### config.mk
export PLATFORM = ihp-sg13g2
export DESIGN_NAME = pc_sequencer_flat
export DESIGN_NICKNAME = d
export VERILOG_FILES = /design/src/rtl/pc_seq_if.sv /design/src/rtl/pc_sequencer.sv /design/src/flat_wrapper.sv
export SDC_FILE = /design/constraint.sdc
export NUM_CORES = 1
export LEC_CHECK = 0
export ABC_AREA = 1
export BUFFER_PORTS_ARGS = -buffer_cell sg13g2_buf_2
export CORE_ASPECT_RATIO = 0.75
export CORE_MARGIN = 18
export CORE_UTILIZATION = 35
export DETAILED_ROUTE_END_ITERATION = 10
export PLACE_DENSITY_LB_ADDON = 0.15
export SETUP_SLACK_MARGIN = 0.05
export SLEW_MARGIN = 5
export SYNTH_ARGS = -nofsm -noshare
export SYNTH_HDL_FRONTEND = slang
export SYNTH_SLANG_ARGS = --single-unit
### constraint.sdc
create_clock -name clk -period 1.5 [get_ports clk]
set_clock_uncertainty 0.1 [all_clocks]
set_input_delay 0.15 -clock clk [delete_from_list [all_inputs] [get_ports clk]]
set_output_delay 0.15 -clock clk [all_outputs]
set_load 0.01 [all_outputs]
### src/rtl/pc_seq_if.sv
// Bundle between a program-counter sequencer and its controller / return-address stack.
// The controller side (master) drives control, flags, target and stack top; the sequencer (slave) drives pc and stack strobes.
interface pc_seq_if #(
    parameter int ADDR_W = 11
);
    logic              stall;
    logic              jump;
    logic              branch;
    logic [1:0]        cond;
    logic              flag_zero;
    logic              flag_carry;
    logic              call;
    logic              ret;
    logic              halt;
    logic              resume;
    logic [ADDR_W-1:0] target;
    logic [ADDR_W-1:0] pop_data;
    logic [ADDR_W-1:0] pc;
    logic              push_enable;
    logic [ADDR_W-1:0] push_data;
    logic              pop_enable;
    logic [5:0]        depth;
    logic              halted;
    logic              fault;

    modport master (
        output stall, jump, branch, cond, flag_zero, flag_carry,
        output call, ret, halt, resume, target, pop_data,
        input  pc, push_enable, push_data, pop_enable, depth, halted, fault
    );

    modport slave (
        input  stall, jump, branch, cond, flag_zero, flag_carry,
        input  call, ret, halt, resume, target, pop_data,
        output pc, push_enable, push_data, pop_enable, depth, halted, fault
    );
endinterface

### src/rtl/pc_sequencer.sv
// Program counter with next-address selection (increment/jump/branch/call/return), halt control,
// and a mirrored return-stack depth that turns overflow/underflow into a sticky fault.
module pc_sequencer #(
    parameter int ADDR_W       = 11,
    parameter int STACK_DEPTH  = 32,
    parameter int RESET_VECTOR = 0
) (
    input  logic     clk,
    input  logic     rst,
    pc_seq_if.slave  bus
);

    typedef enum logic [1:0] {
        ST_RUN    = 2'b00,
        ST_HALTED = 2'b01,
        ST_FAULT  = 2'b10
    } state_t;

    localparam logic [ADDR_W-1:0] RST_PC    = ADDR_W'(RESET_VECTOR);
    localparam logic [5:0]        DEPTH_MAX = 6'(STACK_DEPTH);
    localparam logic [ADDR_W-1:0] PC_ONE    = {{(ADDR_W-1){1'b0}}, 1'b1};

    state_t            state_r;
    state_t            state_nxt_s;
    logic [ADDR_W-1:0] pc_r;
    logic [ADDR_W-1:0] pc_nxt_s;
    logic [ADDR_W-1:0] pc_inc_s;
    logic [5:0]        depth_r;
    logic [5:0]        depth_nxt_s;
    logic              push_s;
    logic              pop_s;

    function automatic logic cond_met(input logic [1:0] cond, input logic z, input logic c);
        case (cond)
            2'b00:   return 1'b1;
            2'b01:   return z;
            2'b10:   return c;
            2'b11:   return ~z;
            default: return 1'b0;
        endcase
    endfunction

    assign pc_inc_s = pc_r + PC_ONE;

    // Next-state, next-pc, depth and stack strobe selection.
    always_comb begin
        state_nxt_s = state_r;
        pc_nxt_s    = pc_r;
        depth_nxt_s = depth_r;
        push_s      = 1'b0;
        pop_s       = 1'b0;
        case (state_r)
            ST_RUN: begin
                if (bus.stall) begin
                    state_nxt_s = ST_RUN;
                end else if (bus.ret) begin
                    // Underflow faults without touching pc or the stack.
                    if (depth_r == 6'd0) begin
                        state_nxt_s = ST_FAULT;
                    end else begin
                        pop_s       = 1'b1;
                        pc_nxt_s    = bus.pop_data;
                        depth_nxt_s = depth_r - 6'd1;
                    end
                end else if (bus.call) begin
                    if (depth_r == DEPTH_MAX) begin
                        state_nxt_s = ST_FAULT;
                    end else begin
                        push_s      = 1'b1;
                        pc_nxt_s    = bus.target;
                        depth_nxt_s = depth_r + 6'd1;
                    end
                end else if (bus.jump) begin
                    pc_nxt_s = bus.target;
                end else if (bus.branch) begin
                    if (cond_met(bus.cond, bus.flag_zero, bus.flag_carry)) begin
                        pc_nxt_s = bus.target;
                    end else begin
                        pc_nxt_s = pc_inc_s;
                    end
                end else if (bus.halt) begin
                    state_nxt_s = ST_HALTED;
                end else begin
                    pc_nxt_s = pc_inc_s;
                end
            end
            ST_HALTED: begin
                if (bus.resume && !bus.stall) begin
                    state_nxt_s = ST_RUN;
                end else begin
                    state_nxt_s = ST_HALTED;
                end
            end
            ST_FAULT: begin
                state_nxt_s = ST_FAULT;
            end
            default: begin
                state_nxt_s = ST_FAULT;
            end
        endcase
    end

    // State, pc and depth registers with synchronous reset.
    always_ff @(posedge clk) begin
        if (rst) begin
            state_r <= ST_RUN;
            pc_r    <= RST_PC;
            depth_r <= 6'd0;
        end else begin
            state_r <= state_nxt_s;
            pc_r    <= pc_nxt_s;
            depth_r <= depth_nxt_s;
        end
    end

    // Strobes are suppressed while rst is held so the stack sees no stray push/pop.
    assign bus.pc          = pc_r;
    assign bus.push_enable = push_s & ~rst;
    assign bus.pop_enable  = pop_s & ~rst;
    assign bus.push_data   = pc_inc_s;
    assign bus.depth       = depth_r;
    assign bus.halted      = (state_r == ST_HALTED);
    assign bus.fault       = (state_r == ST_FAULT);

endmodule
### src/flat_wrapper.sv
// flat-port wrapper written by rule: the top's interface ports become plain ports
module pc_sequencer_flat 
#(
    parameter int ADDR_W       = 11,
    parameter int STACK_DEPTH  = 32,
    parameter int RESET_VECTOR = 0
)
  (clk, rst, bus_stall, bus_jump, bus_branch, bus_cond, bus_flag_zero, bus_flag_carry, bus_call, bus_ret, bus_halt, bus_resume, bus_target, bus_pop_data, bus_pc, bus_push_enable, bus_push_data, bus_pop_enable, bus_depth, bus_halted, bus_fault);
  pc_seq_if #(.ADDR_W(ADDR_W)) bus_i ();
  input  logic clk;
  input  logic rst;
  input wire logic [$bits(bus_i.stall)-1:0] bus_stall;
  input wire logic [$bits(bus_i.jump)-1:0] bus_jump;
  input wire logic [$bits(bus_i.branch)-1:0] bus_branch;
  input wire logic [$bits(bus_i.cond)-1:0] bus_cond;
  input wire logic [$bits(bus_i.flag_zero)-1:0] bus_flag_zero;
  input wire logic [$bits(bus_i.flag_carry)-1:0] bus_flag_carry;
  input wire logic [$bits(bus_i.call)-1:0] bus_call;
  input wire logic [$bits(bus_i.ret)-1:0] bus_ret;
  input wire logic [$bits(bus_i.halt)-1:0] bus_halt;
  input wire logic [$bits(bus_i.resume)-1:0] bus_resume;
  input wire logic [$bits(bus_i.target)-1:0] bus_target;
  input wire logic [$bits(bus_i.pop_data)-1:0] bus_pop_data;
  output wire logic [$bits(bus_i.pc)-1:0] bus_pc;
  output wire logic [$bits(bus_i.push_enable)-1:0] bus_push_enable;
  output wire logic [$bits(bus_i.push_data)-1:0] bus_push_data;
  output wire logic [$bits(bus_i.pop_enable)-1:0] bus_pop_enable;
  output wire logic [$bits(bus_i.depth)-1:0] bus_depth;
  output wire logic [$bits(bus_i.halted)-1:0] bus_halted;
  output wire logic [$bits(bus_i.fault)-1:0] bus_fault;
  assign bus_i.stall = bus_stall;
  assign bus_i.jump = bus_jump;
  assign bus_i.branch = bus_branch;
  assign bus_i.cond = bus_cond;
  assign bus_i.flag_zero = bus_flag_zero;
  assign bus_i.flag_carry = bus_flag_carry;
  assign bus_i.call = bus_call;
  assign bus_i.ret = bus_ret;
  assign bus_i.halt = bus_halt;
  assign bus_i.resume = bus_resume;
  assign bus_i.target = bus_target;
  assign bus_i.pop_data = bus_pop_data;
  assign bus_pc = bus_i.pc;
  assign bus_push_enable = bus_i.push_enable;
  assign bus_push_data = bus_i.push_data;
  assign bus_pop_enable = bus_i.pop_enable;
  assign bus_depth = bus_i.depth;
  assign bus_halted = bus_i.halted;
  assign bus_fault = bus_i.fault;
  pc_sequencer #(.ADDR_W(ADDR_W), .STACK_DEPTH(STACK_DEPTH), .RESET_VECTOR(RESET_VECTOR)) u_core (.clk(clk), .rst(rst), .bus(bus_i));
endmodule
# [After elaboration in Yosys (flattened, before gate mapping)]
# Index checks and enable logic that the tools add are counted.
[totals] reg_bits=19 latch_bits=0 mem_bits_rw=0 rom_bits=0 input_bits=35 wordCells=73 memories=0
[classes] add_sub_neg=3 multipliers=0 div=0 magnitude_cmp=0 n_eq_ne=15 shift=0 n_mux=38 bitwise=5 reduce_logical=9
[op_table] op="$mux W11" n=8
[op_table] op="$mux W6" n=4
[op_table] op="$ne A5 B5 Y1 const B" n=4
[op_table] op="$mux W1" n=16
[op_table] op="$mux W2" n=8
[op_table] op="$reduce_and A5 Y1" n=3
[op_table] op="$add A11 B1 Y11 const B" n=1
[op_table] op="$add A6 B1 Y6 const B" n=1
[op_table] op="$eq A2 B2 Y1 const B" n=3
[op_table] op="$eq A6 B6 Y1 const B" n=1
[op_table] op="$logic_not A6 Y1" n=1
[op_table] op="$sub A6 B1 Y6 const B" n=1
[op_table] op="$ne A5 B4 Y1 const B" n=1
[op_table] op="$eq A2 B1 Y1 const B" n=2
[op_table] op="$logic_not A2 Y1" n=2
[op_table] op="$ne A2 B2 Y1 const B" n=2
[op_table] op="$ne A4 B3 Y1 const B" n=1
[op_table] op="$pmux W1 S4" n=1
[op_table] op="$pmux W2 S2" n=1
[op_table] op="$ne A3 B3 Y1 const B" n=1
[op_table] op="$not A1 Y1" n=3
[op_table] op="$and A1 B1 Y1" n=2
[op_table] op="$reduce_bool A2 Y1" n=1
[op_table] op="$logic_and A1 B1 Y1" n=1
[op_table] op="$logic_not A1 Y1" n=1

# [Logic depth before layout (Yosys ltp)]
# Gate-level depths: netlist (run 1).
[logic_depth] ltp_word=13 mapped_depth=11

# [Worst setup path after synthesis (run 1)]
# Ideal clock, no wire load.
[synth_path] path_kind="flip-flop to flip-flop" start="reg u_core.pc_r[0] (netlist: u_core.bus.pc[0])" end="reg u_core.pc_r[9] (netlist: u_core.bus.pc[9])" setup_time_ns=0.123 arrival_time_ns=1.136 t_required_ns=1.277 setup_slack_ns=0.140 stages_incl_launch_ff=8 path_buffers=0 cell_sequence="dfrbpq_1 > nand2_2 > nor3_2 > nand4_1 > nor3_2 > xor2_1 > o21ai_1 > a21oi_1"
[synth_via] elab_chain_len=6 elab_cells_between_ends=7
[synth_lines] item="from (decl)" line="pc_sequencer.sv:25" rtl="logic [ADDR_W-1:0] pc_r;"
[synth_lines] item="from (signal assigned)" line="pc_sequencer.sv:111" rtl="pc_r <= pc_nxt_s;"
[synth_lines] item="$add A11 B1 Y11 *" line="pc_sequencer.sv:43" rtl="assign pc_inc_s = pc_r + PC_ONE;"
[synth_lines] item="via bus_push_data[9]" line="flat_wrapper.sv:26" rtl="output wire logic [$bits(bus_i.push_data)-1:0] bus_push_data;"
[synth_lines] item="$mux W11, on equally long branches" line="pc_sequencer.sv:81, pc_sequencer.sv:76"
[synth_lines] item="$mux W11 *" line="pc_sequencer.sv:75" rtl="end else if (bus.branch) begin"
[synth_lines] item="$mux W11 *" line="pc_sequencer.sv:73" rtl="end else if (bus.jump) begin"
[synth_lines] item="$mux W11 *" line="pc_sequencer.sv:65" rtl="end else if (bus.call) begin"
[synth_lines] item="$mux W11 *" line="pc_sequencer.sv:56" rtl="end else if (bus.ret) begin"
# Mark *: on every way through the listed nets, which the timed path passes. The rest lies on a longest branch. The select of a mux whose other input is x is not followed.
# A chain may end at the register's enable or synchronous reset.

# [Final worst setup path (run 1)]
[layout_path] start="reg u_core.pc_r[3] (netlist: u_core.bus.pc[3])" end="out bus_push_data[8]"
[layout_via] elab_chain_len=1
[layout_lines] item="$add A11 B1 Y11" line="pc_sequencer.sv:43"
[layout_lines] item="to (decl)" line="flat_wrapper.sv:26"
# Every way passes these cells.

==> flow_summary.json, run 1 <==
{
  "outcome": "complete, no violations",
  "diodes": 0,
  "relSlewSlack_pct": 92.0,
  "required_ps": 1250,
  "final_nets": 352,
  "ys_seq_area_share_pct": 37.0,
  "postSynthCellCount": 197,
  "grt_pass1_vias": 1681,
  "setup_violations": 0,
  "pre_cts_slack_ps": 101,
  "die_area_sq_mm": 0.0147,
  "gp_congestion": 0.504,
  "crit_type": "reg2out",
  "grt_use_total_pct": 6.09,
  "drt-total-wl_um": 6620,
  "ys_types": 23,
  "wl_per_cell_um": 20.9,
  "ios": 67,
  "rsz0062_at_grt": "yes",
  "drv_fanout": 0,
  "wl_metal2_um": 3430,
  "syn_area_per_cell_sq_um": 12.8,
  "dp_hpwl_um": 5350,
  "p_leak_nw": 231,
  "grt_pass1_wl_um": 10100,
  "peakVddDrop_mv": 3.61,
  "cts_tree": "done",
  "tapCellCount": 0,
  "die_x_um": 134,
  "layout_min_cycle_time_ps": 1410,
  "final_area_sq_mm": 0.00355,
  "die_h_um": 109,
  "grt_max_degree": 9,
  "wl_metal4_um": 41,
  "insertion_delay_ps": 190,
  "antenna_found_initial": 0,
  "design.core.area_sq_mm": 0.00700,
  "power_density_mw_per_mm2": 432,
  "instances_no_fill": 316,
  "postRouteAntennaNets": 0,
  "grt-ovfl-total": 0,
  "dp.cells": 292,
  "firstDrtPassIters": 4,
  "synth_seq_cells": 19,
  "syn_area_sq_mm": 0.00252,
  "final_layout_size_suffix_gt1_share_pct": 29.4,
  "maxSlewViolCount": 0,
  "cts_made_buffers": 5,
  "area_growth_pct": 41.2,
  "clkSinkCount": 19,
  "drc": 0,
  "io_buffers": 66,
  "cap_viol_max_count": 0,
  "max_freq_ghz": 0.707,
  "wl_metal3_um": 3150,
  "worst_ep_arrival_time_ps": 1160,
  "endpoint_kind": "output pin",
  "yosysWarnings": 1,
  "cp-start-kind": "flop",
  "cp_max_fo": 2,
  "hold_viol": 0,
  "worstMarginPinSlew_ps": 200,
  "finalPower_mw": 1.54,
  "dpl-instance-area_sq_mm": 0.00331,
  "clk_pin_slew_ps": 40,
  "vias_per_cell": 5.06,
  "vias": 1600,
  "num_rows": 19,
  "fin_ws_ps": 86.2,
  "drtIter0Drc": 72,
  "clockBufferDepth": 2,
  "start_util_pct": 36.0,
  "period_share_pct": 94.3,
  "h-tree-depth": 2,
  "cts-root-buf": "buf_4",
  "tns_ps": 0,
  "hp-class": "in2reg"
}
[through the flow]
| stage | hold slack (ps) | util [%] |
|---|---|---|
| finish | 47.7 | 50.8 |
| global route | 41.6 | 50.8 |
| CTS | 39.7 | 49.1 |
| detailed placement | 232 | 47.2 |
| global placement | 234 | 47.2 |
| floorplan | 103 | - |
[per-layer routing]
metal	track usage [%]	part of all wire [%]	up-vias
Metal2	14.0	52	694
Metal1	-	-	892
Metal4	0	0.62	2
Metal3	10.7	48	12
Metal5	0	0.091	-
[kinds of logic after synthesis]
family          Yosys count  share of synthesized area [%]
compound gates           68                           24.7
simple gates             65                           22.9
buf+inv                  32                           8.29
flops                    19                           37.0
xor+xnor                 12                           6.92
other cells               1                          0.288
[where the power goes]
group	switching, mW	internal (mW)
clock network	0.115	0.124
logic	0.256	0.215
registers	0.0419	0.783
[critical path, cell delays in order (launching register included)]
cell and delay, ps:
dfrbpq_2 190, inv_1 50, nor3_2 110, nand4_1 160, buf_1 120, o21ai_1 90, nor2b_1 150, buf_2 110
[worst paths after layout]
path,start,to,slack [ps],cells after the start
min,rst,u_core.bus.depth[4]$_SDFFE_PP0P_,50,2
max reg2reg,u_core.bus.depth[3]$_SDFFE_PP0P_,u_core.bus.depth[4]$_SDFFE_PP0P_,170,11
min reg2reg,u_core.bus.depth[4]$_SDFFE_PP0P_,u_core.bus.depth[4]$_SDFFE_PP0P_,220,2
max,u_core.bus.pc[3]$_SDFFE_PP0P_,bus_push_data[8],90,7
[cell usage in the layout, fill, tap and decap left out]
cell,synthesis,final
dfrbpq_2,0,8
nand2_2,3,3
buf_2,2,70
nand2_1,15,15
dfrbpq_1,19,11
nor2b_1,6,6
and2_1,1,1
o21ai_1,31,31
inv_1,24,23
nor3_1,6,5
nor2_1,16,16
tiehi,1,19
nand4_1,3,3
xor2_1,6,6
xnor2_1,6,6
nand2b_1,3,3
and3_1,1,1
inv_2,0,2
a21oi_1,36,36
buf_4,0,6
nor4_2,1,1
nor3_2,2,3
a21o_1,1,1
buf_1,5,32
nand3_1,8,8
[sequential cells by signal, indices dropped and copies added, names as in the netlist]
name / count
u_core.bus.pc: 11
u_core.state_r: 2
u_core.bus.depth: 6
[cells in the mapped netlist]
master    count  area share (%)
a21o_1        1            0.50
buf_1         5             1.4
nor2_1       16             4.6
nand3_1       8             2.9
inv_1        24             5.2
nand2b_1      3             1.1
dfrbpq_1     19              37
nor4_2        1            0.87
nand4_1       3             1.3
xnor2_1       6             3.5
nand2_1      15             4.3
nor3_1        6             2.2
buf_2         2            0.72
and3_1        1            0.50
tiehi         1            0.29
o21ai_1      31              11
a21oi_1      36              13
nand2_2       3             1.3
xor2_1        6             3.5
and2_1        1            0.36
nor3_2        2             1.3
buf_8         1            0.94
nor2b_1       6             2.2
[layout make-up]
type | count | area (sq um)
Inverter | 24 | 134
Multi-Input combinational cell | 145 | 1380
Clock buffer | 5 | 72.6
Clock inverter | 1 | 5.44
Tie cell | 19 | 138
Timing Repair Buffer | 103 | 882
Sequential cell | 19 | 945
Fill cell | 431 | 3440
[repair_timing]
| item | in CTS | in global routing |
|---|---|---|
| setup endpoints to repair | 3 | 19 |
| hold buffers | 0 | 0 |
| setup buffers | 7 | 11 |
| pin swaps | 5 | 9 |
| gates resized for setup | 2 | 15 |
(Power assumes the default switching activity.)
==> run 2: changes to the inputs <==
--- a/config.mk
+++ b/config.mk
@@ -11,9 +11,11 @@
 export CORE_MARGIN = 18
 export CORE_UTILIZATION = 35
 export DETAILED_ROUTE_END_ITERATION = 10
-export PLACE_DENSITY_LB_ADDON = 0.15
+export HOLD_SLACK_MARGIN = 0.03
+export PLACE_DENSITY = 0.6
 export SETUP_SLACK_MARGIN = 0.05
 export SLEW_MARGIN = 5
 export SYNTH_ARGS = -nofsm -noshare
 export SYNTH_HDL_FRONTEND = slang
 export SYNTH_SLANG_ARGS = --single-unit
+export TNS_END_PERCENT = 1
==> run 2 against run 1 <==
Cell area up 0.15%; register-to-register slack worse by 80 ps; highest routed layer is now Metal4; sequential cell count unchanged; clock-buffer cell count unchanged; non-clock buffer count down 3; worst setup slack worse by 8.9 ps; die area unchanged; clock power about the same; final cell count down 0.95%; global-route usage down 0.11 points.
==> flow_summary.json, run 2 (synthesized netlist as in run 1, its figures left out) <==
{
  "diodes": 0,
  "wl_per_cell_um": 21.0,
  "start_util_pct": 36.0,
  "ios": 67,
  "vias_per_cell": 5.01,
  "final_layout_size_suffix_gt1_share_pct": 30.0,
  "firstDrtPassIters": 4,
  "drc": 0,
  "area_growth_pct": 41.5,
  "final_common_cell": "buf_2",
  "gp_congestion": 0.491,
  "insertion_delay_ps": 190,
  "max_freq_ghz": 0.703,
  "antenna_found_initial": 0,
  "peakVddDrop_mv": 11.3,
  "grt_max_degree": 9,
  "cap_viol_max_count": 0,
  "switchingPower_mw": 0.412,
  "clkSinkCount": 19,
  "clock_power_share_pct": 15.6,
  "cts_made_buffers": 5,
  "path_buf_inv": 1,
  "grt-ovfl-total": 0,
  "clk_pin_slew_ps": 40,
  "die_x_um": 134,
  "cp_max_fo": 4,
  "io_buffers": 66,
  "dpl-instance-area_sq_mm": 0.00334,
  "layout_common_cells": "71 x buf_2, 36 x a21oi_1, 31 x o21ai_1, 26 x buf_1, 23 x inv_1",
  "cp_slowest_cell": "dfrbpq_2",
  "h-tree-depth": 2,
  "maxSlewViolCount": 0,
  "switching_share_pct": 26.7,
  "layout_min_cycle_time_ps": 1420,
  "slowest_delay_ps": 190,
  "tns_ps": 0,
  "tapCellCount": 0,
  "period_share_pct": 94.8,
  "crit_type": "reg2out",
  "p_comb_share_pct": 30.9,
  "grt_pass1_vias": 1617,
  "final_core_util_pct": 50.9,
  "holdWs_ps": 41.3,
  "drt-total-wl_um": 6580,
  "drtIter0Drc": 55,
  "final_area_sq_mm": 0.00356,
  "grt_use_total_pct": 5.98,
  "endpoint_kind": "output pin",
  "seq_power_share_pct": 53.5,
  "drv_fanout": 0,
  "postRouteAntennaNets": 0,
  "die_area_sq_mm": 0.0147,
  "p_int_mw": 1.13,
  "rsz0062_at_grt": "yes",
  "relSlewSlack_pct": 92.4,
  "cts_tree": "done",
  "outcome": "complete, no violations",
  "final_nets": 349,
  "vias": 1568,
  "setup_violations": 0,
  "worst_ep_arrival_time_ps": 1170,
  "hp-class": "in2reg",
  "worstMarginPinSlew_ps": 190,
  "cts-root-buf": "buf_4",
  "p_leak_nw": 229,
  "clockBufferDepth": 2,
  "largest_register_ffs": 11,
  "cp-start-kind": "flop",
  "cp_common_cell": "nor3_2",
  "dp_hpwl_um": 5370,
  "design.core.area_sq_mm": 0.00700,
  "power_density_mw_per_mm2": 432,
  "required_ps": 1250,
  "grt_pass1_wl_um": 9840,
  "path_cells": "nand2_2 > nor3_2 > nand4_1 > nor3_2 > nand3_1 > nand2_1 > buf_2",
  "hold_viol": 0,
  "finalPower_mw": 1.54,
  "path_delay_family": "simple AND/OR/NAND/NOR gates",
  "die_h_um": 109,
  "num_rows": 19
}
-- run 2: worst reg2reg max path, stage delays in order (launching register included) --
cell and delay, ps:
dfrbpq_2 210, nor4_2 190, buf_1 120, buf_1 70
buf_1 70, buf_1 60, buf_1 60, buf_1 60
buf_1 60, inv_1 30, o21ai_1 110, a21oi_1 90
nor3_1 80
-- run 2: final timing paths --
path / startpoint / end / slack, ps / depth (start not counted)
setup / recovery: u_core.bus.pc[0]$_SDFFE_PP0P_ / bus_push_data[10] / 80 / 7
hold / removal: rst / u_core.bus.pc[0]$_SDFFE_PP0P_ / 40 / 2
setup reg to reg: u_core.bus.depth[1]$_SDFFE_PP0P_ / u_core.bus.depth[4]$_SDFFE_PP0P_ / 90 / 12
hold reg to reg: u_core.bus.pc[3]$_SDFFE_PP0P_ / u_core.bus.pc[3]$_SDFFE_PP0P_ / 250 / 2
-- run 2: layer usage --
layer   wire length [um]  GRT usage, %  vias up
Metal5                 0             0        -
Metal4                48             0        0
Metal3              3150          11.1       16
Metal2              3380          13.0      665
Metal1                 -             -      887
-- run 2: stage by stage --
step | setup slack, ps | instances
final | 77.3 | 313
after global routing | -16.6 | 313
after CTS | 50.1 | 305
after detailed placement | 92.1 | 294
after global placement | 89.2 | 293
after floorplan | 140 | 215
-- run 2: what timing repair did --
item	4_1_cts	5_1_grt
resized for setup	5	11
hold buffers	0	0
setup endpoints to repair	3	17
setup buffers	5	8
pin swaps	4	6
-- run 2: cell type report --
type	count	area, sq um
repair buffers	100	885
inverters	24	138
clock inverters	1	5.44
multi-input cells	145	1380
fillers	445	3440
tie cells	19	138
clock buffers	5	72.6
flip-flops and latches	19	940
-- run 2: power groups by stage --
| stage | sequential, mW | combinational, mW | clock, mW |
|---|---|---|---|
| 5_1_grt | 0.832 | 0.529 | 0.277 |
| 4_1_cts | 0.821 | 0.436 | 0.251 |
| 3_5_place_dp | 0.832 | 0.423 | 0 |
| 6_report | 0.824 | 0.476 | 0.240 |
| 3_3_place_gp | 0.834 | 0.424 | 0 |
| 2_1_floorplan | 0.842 | 0.220 | 0 |
==> run 3: changes to the inputs <==
--- a/config.mk
+++ b/config.mk
@@ -5,7 +5,6 @@
 export SDC_FILE = /design/constraint.sdc
 export NUM_CORES = 1
 export LEC_CHECK = 0
-export ABC_AREA = 1
 export BUFFER_PORTS_ARGS = -buffer_cell sg13g2_buf_2
 export CORE_ASPECT_RATIO = 0.75
 export CORE_MARGIN = 18
==> run 3 against run 2 <==
Worst setup slack got worse by 7.7 ps; cell area increased by 1.7%; via count increased by 4.1%; critical path depth decreased by 1; clock power about the same; area after synthesis increased by 7.5%; register-to-register slack improved by 90 ps; critical path type unchanged; critical endpoint is now bus_push_data[9]; largest power group unchanged.
==> flow_summary.json, run 3 <==
{
  "largest_register_ffs": 11,
  "outcome": "complete, no violations",
  "hp-class": "in2reg",
  "syn_area_sq_mm": 0.00271,
  "ys_seq_area_share_pct": 34.4,
  "relSlewSlack_pct": 91.7,
  "antenna_found_initial": 0,
  "clk_pin_slew_ps": 40,
  "cap_viol_max_count": 0,
  "num_rows": 19,
  "ys_dominant_reg_cell": "dfrbpq_1",
  "ios": 67,
  "cp_slowest_cell": "dfrbpq_2",
  "hold_depth": 3,
  "setup_violations": 0,
  "path_cells": "nand4_1 > buf_2 > nor2_1 > nand4_1 > xnor2_1 > buf_2",
  "seq_power_share_pct": 54.3,
  "area_growth_pct": 33.8,
  "gp_congestion": 0.506,
  "layout_common_cells": "69 x buf_2, 22 x buf_1, 20 x a21oi_1, 19 x nand2_1, 19 x tiehi",
  "vias_per_cell": 5.46,
  "firstDrtPassIters": 4,
  "die_h_um": 112,
  "synth.most_common_cell": "a21oi_1",
  "design.core.area_sq_mm": 0.00724,
  "power_density_mw_per_mm2": 427,
  "slowest_delay_ps": 230,
  "metal2_usage_pct": 15.9,
  "period_share_pct": 95.4,
  "grt_pass1_wl_um": 11300,
  "crit_cells": 6,
  "drv_fanout": 0,
  "die_x_um": 138,
  "endpoint_kind": "output pin",
  "tns_ps": 0,
  "clock_power_share_pct": 15.6,
  "fillCellCount": 440,
  "cp-start-kind": "flop",
  "switchingPower_mw": 0.417,
  "dp_hpwl_um": 5840,
  "postSynthCellCount": 192,
  "wl_per_cell_um": 23.6,
  "grt_max_degree": 9,
  "required_ps": 1250,
  "grt_use_total_pct": 6.48,
  "clockBufferDepth": 2,
  "drc": 0,
  "synth_seq_cells": 19,
  "fin_ws_ps": 69.6,
  "cts_made_buffers": 5,
  "seq_area_sq_um": 938,
  "h-tree-depth": 2,
  "rsz0062_at_grt": "yes",
  "cts_tree": "done",
  "switching_share_pct": 27.0,
  "p_int_mw": 1.13,
  "layout_min_cycle_time_ps": 1430,
  "peakVddDrop_mv": 9.53,
  "syn_area_per_cell_sq_um": 14.1,
  "cp_max_fo": 7,
  "max_freq_ghz": 0.699,
  "final_common_cell": "buf_2",
  "path_buf_inv": 2,
  "grt-ovfl-total": 0,
  "synth_top_cell_area_share_pct": 34.4,
  "metal3_usage_pct": 10.8,
  "drt-total-wl_um": 7060,
  "clkSinkCount": 19,
  "vias": 1632,
  "postRouteAntennaNets": 0,
  "rr_worst_depth": 10,
  "worstMarginPinSlew_ps": 209,
  "p_comb_share_pct": 30.2,
  "final_nets": 335,
  "multi_input_area_sq_mm": 0.00160,
  "finalPower_mw": 1.55,
  "drtIter0Drc": 87,
  "synth_top_area_cell": "dfrbpq_1",
  "hold_viol": 0,
  "start_util_pct": 37.4,
  "ys_types": 32,
  "dp.cells": 290,
  "path_delay_family": "simple AND/OR/NAND/NOR gates",
  "grt_pass1_vias": 1776,
  "tapCellCount": 0,
  "io_buffers": 66,
  "diodes": 0,
  "final_layout_size_suffix_gt1_share_pct": 29.8,
  "netlist_top_cells_count": "20 x a21oi_1, 19 x dfrbpq_1, 19 x nand2_1",
  "crit_type": "reg2out",
  "yosysWarnings": 1,
  "insertion_delay_ps": 190,
  "use_metal4_pct": 0,
  "worst_ep_arrival_time_ps": 1180,
  "instances_no_fill": 299,
  "pre_cts_slack_ps": 99.5,
  "grt_busiest_layer": "Metal2",
  "yosys-top-cells-area": "dfrbpq_1 34%, a21oi_1 6.7%, xnor2_1 6.4%, o21ai_1 5.4%, nand2_1 5.1%",
  "die_area_sq_mm": 0.0154,
  "p_leak_nw": 244,
  "maxSlewViolCount": 0,
  "postCtsHoldBufs": 0,
  "cts-root-buf": "buf_4"
}
## run 3: cell types whose count changed in the layout (fill, tap and decap cells not counted), sizes merged, moves of 7 or more
cell / before / now
inv: 25 / 11
buf: 105 / 97
o21ai: 31 / 16
a21oi: 36 / 20
mux2: 0 / 7
## run 3: kinds of logic after synthesis
group / Yosys count / share of synthesized area (%)
compound gates: 45 / 16.2
simple gates: 84 / 28.0
xor+xnor: 17 / 9.12
other cells: 1 / 0.268
mux: 7 / 4.96
buf+inv: 19 / 6.98
flops: 19 / 34.4
## run 3: final timing paths
check,start,end,slack [ps]
max,u_core.bus.pc[1]$_SDFFE_PP0P_,bus_push_data[9],70
min,bus_pop_data[1],u_core.bus.pc[1]$_SDFFE_PP0P_,90
max reg2reg,u_core.bus.pc[1]$_SDFFE_PP0P_,u_core.bus.pc[5]$_SDFFE_PP0P_,180
min reg2reg,u_core.bus.pc[10]$_SDFFE_PP0P_,u_core.bus.pc[10]$_SDFFE_PP0P_,240
## run 3: final cells by class
class | instances | area share, %
Clock buffer | 5 | 2.01
Multi-Input combinational cell | 153 | 44.2
Tie cell | 19 | 3.81
Timing Repair Buffer | 92 | 22.4
Inverter | 10 | 1.55
Clock inverter | 1 | 0.150
Sequential cell | 19 | 25.9
## run 3: what timing repair did
item | CTS | global route
endpoints found under the setup margin | 1 | 10
pin swaps | 1 | 5
setup buffers | 2 | 1
resized for setup | 2 | 6
## run 3: stage by stage
step	hold slack [ps]	util, %	area [sq um]
6_report	85.8	50.0	3620
5_1_grt	79.6	50.0	3620
4_1_cts	81.4	49.5	3580
3_5_place_dp	233	48.2	3490
3_3_place_gp	231	48.2	3490
2_1_floorplan	103	-	2840
## run 3: per-layer routing
layer	wire length [um]	vias to the layer above
Metal5	0	-
Metal4	46	0
Metal3	3340	13
Metal2	3670	734
Metal1	-	885
## run 3: tightest hold or removal path: cells and delay by family
kind,cells,cell delay [ps]
compound gates,2,130
buf+inv,1,60
## run 3: power by group through the flow
stage / clock, mW / sequential [mW] / combinational (mW)
final: 0.241 / 0.839 / 0.467
after global placement: 0 / 0.843 / 0.470
after CTS: 0.250 / 0.836 / 0.473
after detailed placement: 0 / 0.843 / 0.471
after floorplan: 0 / 0.847 / 0.268
after global routing: 0.275 / 0.848 / 0.529
